<file path="src/rtl/tgc_sequencer_if.sv">
// ---------------------------------------------------------------------------
// tgc_sequencer_if
// Bundles the control inputs and mode outputs of the traffic-group
// controller sequencer.
//   tick          : one-cycle timing enable
//   start         : leave the initial-load mode
//   load_req      : request a return to the initial-load mode
//   lane_request  : per-lane "cars waiting" flags
//   tgc_out       : mode code (00 load, 01 all-red, 10 green)
//   green_lane    : one-hot lane holding green
//   ticks_left    : remaining ticks in the current timed state
//   mode_change   : single-cycle pulse on the first cycle of a new state
// Modport master drives the inputs; modport slave is the sequencer itself.
// ---------------------------------------------------------------------------
interface tgc_sequencer_if;
  logic       tick;
  logic       start;
  logic       load_req;
  logic [3:0] lane_request;
  logic [1:0] tgc_out;
  logic [3:0] green_lane;
  logic [3:0] ticks_left;
  logic       mode_change;

  modport master (
    output tick, start, load_req, lane_request,
    input  tgc_out, green_lane, ticks_left, mode_change
  );

  modport slave (
    input  tick, start, load_req, lane_request,
    output tgc_out, green_lane, ticks_left, mode_change
  );
endinterface

</file>
<file path="src/rtl/tgc_sequencer.sv">
// ---------------------------------------------------------------------------
// tgc_sequencer
// Three-mode traffic sequencer: LOAD -> ALL_RED -> GREEN -> ALL_RED -> ...
// Lanes are served round-robin starting after the last lane that was green.
// Ports:
//   clock    : system clock, rising edge
//   reset_n  : asynchronous active-low reset
//   bus      : tgc_sequencer_if.slave (control inputs, registered outputs)
// Parameters:
//   RED_TICKS   : ticks spent in ALL_RED (0 is treated as 1)
//   GREEN_TICKS : ticks a lane holds green (0 is treated as 1)
// ---------------------------------------------------------------------------
module tgc_sequencer #(
  parameter int unsigned RED_TICKS   = 2,
  parameter int unsigned GREEN_TICKS = 5
) (
  input  logic             clock,
  input  logic             reset_n,
  tgc_sequencer_if.slave   bus
);

  // A zero-length timed state would never expire cleanly, so clamp to 1.
  localparam logic [3:0] RED_T   = (RED_TICKS   == 32'd0) ? 4'd1 : RED_TICKS[3:0];
  localparam logic [3:0] GREEN_T = (GREEN_TICKS == 32'd0) ? 4'd1 : GREEN_TICKS[3:0];

  localparam logic [1:0] CODE_LOAD  = 2'b00;
  localparam logic [1:0] CODE_RED   = 2'b01;
  localparam logic [1:0] CODE_GREEN = 2'b10;

  typedef enum logic [1:0] {
    ST_LOAD    = 2'd0,
    ST_ALL_RED = 2'd1,
    ST_GREEN   = 2'd2
  } state_t;

  state_t     state_r;
  logic [1:0] last_green_r;
  logic [1:0] tgc_out_r;
  logic [3:0] green_lane_r;
  logic [3:0] ticks_left_r;
  logic       mode_change_r;

  logic [2:0] pick_s;
  logic       lane_found_s;
  logic [1:0] lane_idx_s;
  logic       expire_s;

  // Round-robin search: first requesting lane starting at (last+1) mod 4.
  // Returns {found, index}.
  function automatic logic [2:0] pick_lane(input logic [3:0] req,
                                           input logic [1:0] last);
    logic       found_v;
    logic [1:0] idx_v;
    logic [1:0] cand_v;
    found_v = 1'b0;
    idx_v   = 2'd0;
    for (int k = 1; k <= 4; k++) begin
      cand_v = last + 2'(k);
      if (!found_v && req[cand_v]) begin
        found_v = 1'b1;
        idx_v   = cand_v;
      end else begin
        found_v = found_v;
      end
    end
    return {found_v, idx_v};
  endfunction

  assign pick_s       = pick_lane(bus.lane_request, last_green_r);
  assign lane_found_s = pick_s[2];
  assign lane_idx_s   = pick_s[1:0];
  // Treat ticks_left<=1 as expiry so a corrupted 0 can never wrap to 15.
  assign expire_s     = bus.tick && (ticks_left_r <= 4'd1);

  // Sequencer FSM with all outputs registered alongside the state.
  always_ff @(posedge clock or negedge reset_n) begin
    if (!reset_n) begin
      state_r       <= ST_LOAD;
      last_green_r  <= 2'd3;
      tgc_out_r     <= CODE_LOAD;
      green_lane_r  <= 4'b0000;
      ticks_left_r  <= 4'd0;
      mode_change_r <= 1'b0;
    end else begin
      mode_change_r <= 1'b0;
      case (state_r)
        ST_LOAD: begin
          if (bus.start && !bus.load_req) begin
            state_r       <= ST_ALL_RED;
            tgc_out_r     <= CODE_RED;
            ticks_left_r  <= RED_T;
            mode_change_r <= 1'b1;
          end else begin
            tgc_out_r     <= CODE_LOAD;
            green_lane_r  <= 4'b0000;
            ticks_left_r  <= 4'd0;
          end
        end

        ST_ALL_RED: begin
          // load_req wins over a coincident expiry.
          if (bus.load_req) begin
            state_r       <= ST_LOAD;
            tgc_out_r     <= CODE_LOAD;
            green_lane_r  <= 4'b0000;
            ticks_left_r  <= 4'd0;
            mode_change_r <= 1'b1;
          end else if (expire_s) begin
            if (lane_found_s) begin
              state_r       <= ST_GREEN;
              tgc_out_r     <= CODE_GREEN;
              green_lane_r  <= 4'b0001 << lane_idx_s;
              ticks_left_r  <= GREEN_T;
              last_green_r  <= lane_idx_s;
              mode_change_r <= 1'b1;
            end else begin
              // Nobody waiting: restart the red interval silently.
              ticks_left_r  <= RED_T;
            end
          end else if (bus.tick) begin
            ticks_left_r <= ticks_left_r - 4'd1;
          end else begin
            ticks_left_r <= ticks_left_r;
          end
        end

        ST_GREEN: begin
          // Green always passes through ALL_RED, whether expired or aborted.
          if (bus.load_req || expire_s) begin
            state_r       <= ST_ALL_RED;
            tgc_out_r     <= CODE_RED;
            green_lane_r  <= 4'b0000;
            ticks_left_r  <= RED_T;
            mode_change_r <= 1'b1;
          end else if (bus.tick) begin
            ticks_left_r <= ticks_left_r - 4'd1;
          end else begin
            ticks_left_r <= ticks_left_r;
          end
        end

        default: begin
          state_r       <= ST_LOAD;
          tgc_out_r     <= CODE_LOAD;
          green_lane_r  <= 4'b0000;
          ticks_left_r  <= 4'd0;
          mode_change_r <= 1'b1;
        end
      endcase
    end
  end

  assign bus.tgc_out     = tgc_out_r;
  assign bus.green_lane  = green_lane_r;
  assign bus.ticks_left  = ticks_left_r;
  assign bus.mode_change = mode_change_r;

endmodule

</file>
<file path="src/flat_wrapper.sv">
// flat-port wrapper written by rule: the top's interface ports become plain ports
module tgc_sequencer_flat 
#(
  parameter int unsigned RED_TICKS   = 2,
  parameter int unsigned GREEN_TICKS = 5
)
  (clock, reset_n, bus_tick, bus_start, bus_load_req, bus_lane_request, bus_tgc_out, bus_green_lane, bus_ticks_left, bus_mode_change);
  tgc_sequencer_if bus_i ();
  input  logic clock;
  input  logic reset_n;
  input wire logic [$bits(bus_i.tick)-1:0] bus_tick;
  input wire logic [$bits(bus_i.start)-1:0] bus_start;
  input wire logic [$bits(bus_i.load_req)-1:0] bus_load_req;
  input wire logic [$bits(bus_i.lane_request)-1:0] bus_lane_request;
  output wire logic [$bits(bus_i.tgc_out)-1:0] bus_tgc_out;
  output wire logic [$bits(bus_i.green_lane)-1:0] bus_green_lane;
  output wire logic [$bits(bus_i.ticks_left)-1:0] bus_ticks_left;
  output wire logic [$bits(bus_i.mode_change)-1:0] bus_mode_change;
  assign bus_i.tick = bus_tick;
  assign bus_i.start = bus_start;
  assign bus_i.load_req = bus_load_req;
  assign bus_i.lane_request = bus_lane_request;
  assign bus_tgc_out = bus_i.tgc_out;
  assign bus_green_lane = bus_i.green_lane;
  assign bus_ticks_left = bus_i.ticks_left;
  assign bus_mode_change = bus_i.mode_change;
  tgc_sequencer #(.RED_TICKS(RED_TICKS), .GREEN_TICKS(GREEN_TICKS)) u_core (.clock(clock), .reset_n(reset_n), .bus(bus_i));
endmodule
</file>
<file path="config.mk">
export PLATFORM = asap7
export DESIGN_NAME = tgc_sequencer_flat
export DESIGN_NICKNAME = d
export VERILOG_FILES = /design/src/rtl/tgc_sequencer_if.sv /design/src/rtl/tgc_sequencer.sv /design/src/flat_wrapper.sv
export SDC_FILE = /design/constraint.sdc
export NUM_CORES = 1
export LEC_CHECK = 0
export BUFFER_PORTS_ARGS = -buffer_cell BUFx2_ASAP7_75t_R
export CAP_MARGIN = 20
export CORE_UTILIZATION = 45
export CORNER = WC
export CTS_CLUSTER_SIZE = 25
export DETAILED_ROUTE_END_ITERATION = 10
export PLACE_DENSITY = 0.72
export SLEW_MARGIN = 40
export SYNTH_ARGS = -nofsm -noshare
export SYNTH_HDL_FRONTEND = slang
export SYNTH_SLANG_ARGS = --single-unit
</file>
<file path="constraint.sdc">
# times in ps, capacitances in fF
create_clock -name clock -period 770 [get_ports clock]
set_input_delay 154 -clock clock [delete_from_list [all_inputs] [get_ports clock]]
set_output_delay 154 -clock clock [all_outputs]
set_load 2 [all_outputs]
</file>
==> results of run 1 <==
-- power by group through the flow --
stage | combinational (mW) | sequential (mW) | clock (mW)
4_1_cts | 0.0438 | 0.0322 | 0.00994
3_5_place_dp | 0.0437 | 0.0327 | 0
5_1_grt | 0.0459 | 0.0328 | 0.0103
2_1_floorplan | 0.0393 | 0.0308 | 0
3_3_place_gp | 0.0433 | 0.0325 | 0
6_report | 0.0433 | 0.0321 | 0.00981
-- critical path, delay by kind of cell, from the launching register on --
family	cells	cell delay (ps)
XOR/XNOR	1	70
flip-flops	1	148
AND/OR/NAND/NOR	4	235
-- metal layers --
| metal | wire, um | share of wire |
|---|---|---|
| M7 | 0 | 0 |
| M6 | 0 | 0 |
| M5 | 7 | 0.032 |
| M4 | 16 | 0.073 |
| M3 | 101 | 0.46 |
| M2 | 94 | 0.43 |
-- cell usage in the layout (no fill, tap or decap), drive strengths merged, types with 5 or more instances in the layout --
master and instances:
BUF 23, INV 20, DFFASRHQN 15, TIEHI 15, NAND2 11, AO21 10
NOR2 6, OA21 6, AND3 5, OR3 5
-- area by class of cell --
class,instances,share of cell area
multi-input cells,65,0.401
flip-flops and latches,15,0.339
repair buffers,19,0.0825
well taps,40,0.0694
inverters,20,0.0521
tie cells,15,0.0391
clock buffers,4,0.0174
-- how the worst max path moves through the flow --
stage,from,to,slack (ps)
4_1_cts,u_core.state_r[0],u_core.bus.green_lane[2],289
2_1_floorplan,bus_tick,u_core.bus.green_lane[2],318
3_3_place_gp,bus_tick,u_core.bus.green_lane[2],264
3_5_place_dp,bus_tick,u_core.bus.green_lane[2],257
5_1_grt,u_core.state_r[0],u_core.bus.green_lane[2],271
6_report,u_core.state_r[0],u_core.bus.green_lane[2],289
-- per-stage QoR --
stage	total power, mW	utilization	area, um2	std cells	hold slack (ps)
2_1_floorplan	0.0701	-	14.4	117	98.0
3_5_place_dp	0.0763	0.560	16.5	174	105
6_report	0.0852	0.570	16.8	178	93.6
4_1_cts	0.0859	0.570	16.8	178	93.0
3_3_place_gp	0.0759	0.560	16.5	174	104
5_1_grt	0.0890	0.570	16.8	178	94.6
-- cell families after synthesis --
kind of cell,share of synthesized area
AND/OR/NAND/NOR,0.263
AO/OA/AOI/OAI,0.191
buffers and inverters,0.0933
flip-flops,0.414
XOR/XNOR,0.0361
other,0.00318
-- registers in the layout, summed over array words and instances (netlist names) --
signal	flops
u_core.bus.green_lane	4
u_core.last_green_r	2
u_core.state_r	2
u_core.bus.tgc_out	2
u_core.bus.ticks_left	4
u_core.bus.mode_change	1
==> run_results.csv, run 1 <==
group,metric,value,unit
status,status,"complete, no violations",
grt,grt_util_m4,0.0180,
sta,tightest_slew,139,ps
sta,relSlewSlack,0.566,
synth,yosys_warnings,1,
cts,cts_root_buf,"BUFx2",
cts,cts_tree,"done",
drt,via_per_inst,5.52,
drt,drc,0,
floorplanning,dieArea,56.7,um2
placed_design,dpl_worst_slack,257,ps
cells_and_area,multi_input_area,6.74,um2
synth,synthTopCellsByCount,"20 x INVx1, 15 x DFFASRHQNx1, 10 x AO21x1, 10 x NAND2x1",
critical_path,worst_r2r_endpoint,"u_core.bus.green_lane[2]",
synth,synth_cells,103,
grt,grt_use_m3,0.0869,
power_and_ir_drop,switchingPower,0.0347,mW
job,cap_violations,0,
floorplanning,die_h,7.53,um
hold_path,holdCritPathClass,"in -> async",
grt,overflow,0,
sta,min_period_over_period,0.625,
cts,clock_path_buffers,2,
sta,finalSetupViolCount,0,
synth,yosys_most_used_dff,"DFFASRHQNx1",
sta,fin_ws,289,ps
placed_design,io_buffers,19,
power_and_ir_drop,pwr-share-clk,0.115,
floorplanning,start_util,0.467,
critical_path,r2r_slack,289,ps
critical_path,cp.required,807,ps
cts,cts_made_buffers,3,
critical_path,cp_slowest_cell,"DFFASRHQNx1",
cts,clock-sinks,15,
power_and_ir_drop,internal_power,0.0504,mW
sta,rsz0062_at_grt,"no",
drt,drt-total-wl,220,um
placed_design,hpwlAfterDp,181,um
sta,fmax,2.08,GHz
synth,syn_avg_cell_area,0.133,um2
drt,num_vias,983,
floorplanning,core_area,29.5,um2
floorplanning,ios,20,
drt,drt_iter0_drc,12,
synth,yosysSeqAreaShare,0.414,
critical_path,path_cells,"XNOR2x1 > NOR3x2 > OR3x1 > OR4x1 > NAND2x2",
cts,cts_hold_buf,0,
grt,grt_use_total,0.0505,
synth,synth_top_area_share,0.414,
critical_path,path_class,"reg -> reg",
power_and_ir_drop,pwr-share-seq,0.376,
grt,grt_pass1_vias,886,
critical_path,path_max_fanout,9,
drt,dr.pass1.iters,2,
placed_design,gp_congestion,0.480,
grt,grt_max_degree,16,
power_and_ir_drop,power_density,5070,nW/um2
cts,clk_latency,63,ps
grt,gr-usage-m2,0.128,
synth,yosysTopAreaCell,"DFFASRHQNx1",
floorplanning,num_rows,20,
synth,ys_async_sr_fraction,1.00,
sta,fin_tns_setup,0,ps
cts,clk_pin_slew,41,ps
sta,hold_viol_final,0,
sta,period_needed,481,ps
critical_path,worstPathArrival,518,ps
power_and_ir_drop,p_leak,157,nW
synth,netlist_area,13.7,um2
power_and_ir_drop,netSwitchingFraction,0.407,
critical_path,start_kind,"flip-flop",
power_and_ir_drop,ir_worst_vdd,2860,uV
critical_path,ff2ff_path_depth,5,
sta,finClkSkew,4.60,ps
critical_path,endpoint_kind,"flip-flop",
synth,synth_area_leaders,"DFFASRHQNx1 41%, AO21x1 6.4%, INVx1 6.4%",
cells_and_area,areaGrowthSynthToFinish,22.2,%
critical_path,crit-reg2reg-launch,"u_core.state_r[0]",
grt,grt_pass1_wl,377,um
cells_and_area,fill_cells,171,
cts,htree_levels,1,
cts,cts-resized-gates,0,
synth,synth_cell_types,24,
floorplanning,die_w,7.53,um
cells_and_area,n_antenna_cell,0,
drt,wl_per_cell,1.24,um
cts,postCtsSetupRepairBufs,0,
cells_and_area,regArea,5.69,um2
drt,final_antenna_net_count,0,
grt,grt_busiest_layer,"M2",
power_and_ir_drop,power_frac_comb,0.509,
critical_path,slowest_delay,148,ps
sta,finalMaxSlewViolations,0,
synth,post-synth-top-count-cell,"INVx1",
cells_and_area,drive_above_1_share,0.290,
cells_and_area,nets,148,
synth,ys_ff_latch,15,
Power figures use the tool's default switching activity.
==> inputs of run 2 (changes only) <==
--- a/config.mk
+++ b/config.mk
@@ -5,13 +5,14 @@
 export SDC_FILE = /design/constraint.sdc
 export NUM_CORES = 1
 export LEC_CHECK = 0
+export ABC_AREA = 1
 export BUFFER_PORTS_ARGS = -buffer_cell BUFx2_ASAP7_75t_R
 export CAP_MARGIN = 20
 export CORE_UTILIZATION = 45
 export CORNER = WC
 export CTS_CLUSTER_SIZE = 25
 export DETAILED_ROUTE_END_ITERATION = 10
-export PLACE_DENSITY = 0.72
+export PLACE_DENSITY = 0.7
 export SLEW_MARGIN = 40
 export SYNTH_ARGS = -nofsm -noshare
 export SYNTH_HDL_FRONTEND = slang
==> constraint.sdc (replaced) <==
# times in ps, capacitances in fF
create_clock -name clock -period 490 [get_ports clock]
set_input_delay 98 -clock clock [delete_from_list [all_inputs] [get_ports clock]]
set_output_delay 98 -clock clock [all_outputs]
set_load 2 [all_outputs]
==> run 2 against run 1 <==
  * Synthesized cell count increased by 55%
  * Routed wire length grew 35%
  * Die area increased by 27%
  * Clock skew increased by 1.5 ps
  * First-iteration DRC count rose to 2.5 times the previous value
  * Worst setup slack got worse by 260 ps
  * Critical path depth increased by 4
  * Critical endpoint is now u_core.last_green_r[0]
  * Largest power group unchanged
==> run_results.csv, run 2 <==
group,metric,value,unit
status,status,"complete, no violations",
power_and_ir_drop,finalPower,0.203,mW
synth,ys_async_sr_fraction,1.00,
synth,synth_compound_area_frac,0.215,
synth,synth_xor_area_frac,0.0254,
critical_path,endpoint_kind,"flip-flop",
cts,clock_path_buffers,2,
cts,htree_levels,1,
grt,grt_pass1_vias,1281,
grt,grt_use_m3,0.113,
critical_path,path_class,"reg -> reg",
grt,overflow,0,
cells_and_area,drive_above_1_share,0.258,
floorplanning,dieArea,72.0,um2
synth,synth_cell_types,27,
grt,grt_busiest_layer,"M2",
cts,cts_root_buf,"BUFx2",
floorplanning,die_w,8.48,um
drt,wl_per_cell,1.23,um
grt,grt_pass1_wl,515,um
placed_design,hpwlAfterDp,257,um
floorplanning,start_util,0.474,
critical_path,cp.required,528,ps
placed_design,place_area,21.8,um2
sta,holdWs,35.3,ps
cells_and_area,final_common_cell,"NAND2x1",
drt,drt-total-wl,296,um
cells_and_area,layout_common_cells,"31 x NAND2x1, 29 x INVx1, 23 x BUFx2",
grt,grt_use_total,0.0566,
critical_path,crit-reg2reg-launch,"u_core.last_green_r[0]",
synth,netlist_area,18.9,um2
drt,drt_iter0_drc,30,
synth,synth_simple_gate_area_frac,0.331,
synth,synth-adder-area-share,0,
critical_path,slowest_delay,99,ps
drt,drc,0,
synth,ys_ff_latch,15,
sta,fin_tns_setup,0,ps
cts,cts_tree,"done",
cells_and_area,n_antenna_cell,0,
synth,post-synth-top-count-cell,"NAND2x1",
floorplanning,die_h,8.48,um
critical_path,worst_r2r_endpoint,"u_core.last_green_r[0]",
grt,gr-usage-m2,0.123,
power_and_ir_drop,power_density,9150,nW/um2
critical_path,path_cells,"BUFx6f > INVx4 > NAND2x1 > NAND2x1 > NOR2x1 > NAND2x2 > AND3x1 > NOR2x1 > AOI21x1",
cts,cts_made_buffers,3,
sta,finClkSkew,6.06,ps
critical_path,r2r_slack,24,ps
sta,fin_ws,23.6,ps
synth,synth_cells,160,
cts,cts_hold_buf,0,
synth,yosys_most_used_dff,"DFFASRHQNx1",
placed_design,gp_congestion,0.493,
sta,fmax,2.14,GHz
cts,cts-resized-gates,0,
power_and_ir_drop,ir_worst_vdd,2530,uV
cts,clock-sinks,15,
grt,grt_max_degree,16,
cells_and_area,areaGrowthSynthToFinish,17.3,%
drt,num_vias,1267,
synth,yosys_warnings,1,
grt,grt_util_m4,0.0185,
job,cap_violations,0,
sta,hold_viol_final,0,
synth,synthTopCellsByCount,"31 x NAND2x1, 29 x INVx1, 21 x OAI21x1, 15 x DFFASRHQNx1, 12 x NOR2x1",
placed_design,dpl_worst_slack,24.9,ps
synth,synth_comb_area_leader,"simple AND/OR/NAND/NOR gates",
sta,finalMaxSlewViolations,0,
synth,synth_top_area_share,0.300,
sta,min_period_over_period,0.952,
synth,synth_area_leaders,"DFFASRHQNx1 30%, NAND2x1 14%, OAI21x1 13%",
synth,yosysSeqAreaShare,0.300,
placed_design,io_buffers,19,
sta,period_needed,466,ps
sta,relSlewSlack,0.650,
synth,yosysTopAreaCell,"DFFASRHQNx1",
power_and_ir_drop,p_leak,212,nW
critical_path,ff2ff_path_depth,9,
synth,syn_avg_cell_area,0.118,um2
sta,rsz0062_at_grt,"no",
critical_path,cp_slowest_cell,"DFFASRHQNx1",
critical_path,path_max_fanout,15,
critical_path,worstPathArrival,504,ps
floorplanning,core_area,39.9,um2
drt,final_antenna_net_count,0,
cells_and_area,final_area,22.2,um2
sta,finalSetupViolCount,0,
drt,via_per_inst,5.28,
drt,dr.pass1.iters,2,
sta,tightest_slew,112,ps
cells_and_area,nets,204,
cts,postCtsSetupRepairBufs,0,
floorplanning,ios,20,
critical_path,start_kind,"flip-flop",
floorplanning,num_rows,23,
cts,clk_pin_slew,44,ps
hold_path,holdCritPathClass,"in -> async",
cts,clk_latency,64,ps
run 2: how the worst max path moves through the flow:
stage / from / to / slack, ps / cells after the start
CTS: u_core.last_green_r[0] / u_core.last_green_r[0] / 23 / 9
global placement: u_core.last_green_r[0] / u_core.last_green_r[0] / 34 / 9
finish: u_core.last_green_r[0] / u_core.last_green_r[0] / 24 / 9
floorplan: u_core.last_green_r[0] / u_core.bus.green_lane[0] / 76 / 11
global route: u_core.last_green_r[0] / u_core.last_green_r[0] / 5 / 9
detailed placement: u_core.last_green_r[0] / u_core.last_green_r[0] / 25 / 9
run 2: cell type report:
| cell class | instances | area, um2 |
|---|---|---|
| well taps | 46 | 1.34 |
| multi-input cells | 104 | 10.8 |
| repair buffers | 21 | 1.60 |
| flip-flops and latches | 15 | 5.69 |
| fillers | 234 | 17.7 |
| clock buffers | 4 | 0.423 |
| tie cells | 15 | 0.656 |
| inverters | 35 | 1.66 |
run 2: stage by stage:
step                      utilization  std cells
after floorplan                     -        174
after global placement          0.545        236
after detailed placement        0.545        236
after CTS                       0.556        240
after global routing            0.556        240
final                           0.556        240
run 2: critical path: cells and delay by family, from the launching register on:
family                 cells  cell delay [ps]
DFF                        1               99
AOI/OAI and AO/OA          1               24
buffers and inverters      2               79
and+or+nand+nor            6              234
run 2: routing by layer:
layer	part of all wire	wire, um
M4	0.051	15
M6	0	0
M3	0.51	151
M5	0.044	13
M2	0.39	116
M7	0	0
run 2: report_power, final:
| part | switching (mW) | internal, mW | total, mW |
|---|---|---|---|
| Combinational | 0.0897 | 0.0527 | 0.143 |
| Clock | 0.00925 | 0.0116 | 0.0208 |
| Sequential | 0.00597 | 0.0337 | 0.0396 |
| Total | 0.105 | 0.0979 | 0.203 |
run 2: cells by family after synthesis:
family / count (synthesis)
buf+inv: 40
flops: 15
compound gates: 37
xor+xnor: 3
simple gates: 64
other cells: 1
==> inputs of run 3 (changes only) <==
--- a/config.mk
+++ b/config.mk
@@ -13,6 +13,7 @@
 export CTS_CLUSTER_SIZE = 25
 export DETAILED_ROUTE_END_ITERATION = 10
 export PLACE_DENSITY = 0.7
+export SETUP_SLACK_MARGIN = 50.0
 export SLEW_MARGIN = 40
 export SYNTH_ARGS = -nofsm -noshare
 export SYNTH_HDL_FRONTEND = slang
==> run 3 against run 2 <==
  * Flip-flop and latch count is the same
  * Largest power group unchanged
  * Critical path type unchanged
  * Clock power is essentially flat
  * Largest cell class unchanged
  * Hold slack lost 0.074 ps
  * Non-clock buffer count grew 17
  * Critical endpoint is now u_core.bus.green_lane[2]
==> run_results.csv, run 3 (synthesis results as in run 2) <==
group,metric,value,unit
grt,grt_pass1_wl,518,um
drt,final_antenna_net_count,0,
placed_design,io_buffers,19,
floorplanning,ios,20,
grt,grt_max_degree,16,
sta,finClkSkew,6.06,ps
cts,clock-sinks,15,
drt,drt_iter0_drc,18,
cells_and_area,fin_util,0.604,
drt,drc,0,
critical_path,cp_slowest_cell,"DFFASRHQNx1",
floorplanning,num_rows,23,
cts,clk_latency,64,ps
drt,num_vias,1339,
cells_and_area,areaGrowthSynthToFinish,27.3,%
floorplanning,dieArea,72.0,um2
critical_path,path_cells,"BUFx6f > XOR2x2 > INVx2 > NAND2x2 > INVx2 > OAI21x1 > INVx2 > OAI21x1 > NAND2x1 > OAI21x1",
sta,tightest_slew,106,ps
critical_path,slowest_delay,107,ps
critical_path,cp.required,527,ps
grt,overflow,0,
sta,finalSetupViolCount,0,
floorplanning,core_area,39.9,um2
critical_path,worstPathArrival,470,ps
cts,clock_path_buffers,2,
drt,wl_per_cell,1.23,um
floorplanning,start_util,0.474,
cts,cts_root_buf,"BUFx2",
cells_and_area,final_common_cell,"BUFx2",
status,status,"complete, no violations",
critical_path,ff2ff_path_depth,10,
job,cap_violations,0,
floorplanning,die_w,8.48,um
sta,fin_tns_setup,0,ps
power_and_ir_drop,ir_worst_vdd,3110,uV
floorplanning,die_h,8.48,um
cts,cts_made_buffers,3,
drt,via_per_inst,5.21,
cells_and_area,nets,221,
critical_path,endpoint_kind,"flip-flop",
sta,period_needed,433,ps
sta,relSlewSlack,0.668,
cells_and_area,n_antenna_cell,0,
sta,rsz0062_at_grt,"yes",
cells_and_area,layout_common_cells,"35 x BUFx2, 29 x INVx1, 24 x NAND2x1",
cts,clk_pin_slew,44,ps
cts,htree_levels,1,
placed_design,hpwlAfterDp,257,um
grt,grt_use_total,0.0570,
cells_and_area,drive_above_1_share,0.360,
sta,fmax,2.31,GHz
sta,finalMaxSlewViolations,0,
power_and_ir_drop,power_density,9620,nW/um2
hold_path,holdCritPathClass,"in -> async",
placed_design,gp_congestion,0.493,
critical_path,path_class,"reg -> reg",
grt,grt_pass1_vias,1300,
cts,cts_tree,"done",
sta,hold_viol_final,0,
critical_path,path_max_fanout,6,
power_and_ir_drop,p_leak,241,nW
drt,dr.pass1.iters,2,
sta,min_period_over_period,0.884,
drt,drt-total-wl,315,um
critical_path,start_kind,"flip-flop",
critical_path,r2r_slack,57,ps
run 3: worst max-delay path: cells and delay by family (launching register included):
family	cells	cell delay, ps
flops	1	107
compound gates	3	89
simple gates	2	48
buf+inv	4	98
xor+xnor	1	62
run 3: cell type report:
class	count	area (um2)
clock buffers	4	0.423
repair buffers	38	3.00
inverters	35	1.72
tie cells	15	0.656
flip-flops and latches	15	5.69
well taps	46	1.34
fillers	226	15.8
multi-input cells	104	11.3
run 3: final timing paths:
check | start | to
setup reg to reg | u_core.last_green_r[0] | u_core.bus.green_lane[2]
hold reg to reg | u_core.bus.green_lane[0] | u_core.bus.green_lane[0]
hold / removal | reset_n | u_core.bus.ticks_left[1]
max in group asynchronous | reset_n | u_core.last_green_r[1]
setup / recovery | u_core.last_green_r[0] | u_core.bus.green_lane[2]
min in group clock | bus_start | u_core.bus.mode_change
run 3: report_power, final:
part / switching (mW) / total [mW] / internal [mW]
combinational: 0.0991 / 0.171 / 0.0717
clock: 0.00926 / 0.0208 / 0.0116
sequential: 0.00623 / 0.0399 / 0.0337
run 3: repair_timing:
action / 4_1_cts / 5_1_grt
pin swaps: 1 / 13
setup endpoints to repair: 12 / 8
gates resized for setup: 1 / 17
hold buffers: 0 / 0
setup buffers: 3 / 13
gates cloned: 0 / 1
run 3: stage by stage:
step | instances | hold WS, ps | power, mW | setup slack (ps) | area [um2]
after global routing | 257 | 34.0 | 0.242 | 44.0 | 24.1
after global placement | 236 | 102 | 0.182 | 34.1 | 21.8
after floorplan | 174 | 55.2 | 0.172 | 76.4 | 19.5
final | 257 | 35.2 | 0.232 | 57.0 | 24.1
after detailed placement | 236 | 103 | 0.184 | 24.9 | 21.8
after CTS | 243 | 35.1 | 0.208 | 48.5 | 22.4
run 3: routing by layer:
metal | vias up | global-route usage | wire (um)
M1 | 574 | - | -
M2 | 709 | 0.124 | 115
M3 | 42 | 0.114 | 168
M4 | 14 | 0.0185 | 17
M5 | 0 | 0.0219 | 13
M6 | 0 | 0 | 0
M7 | - | 0 | 0
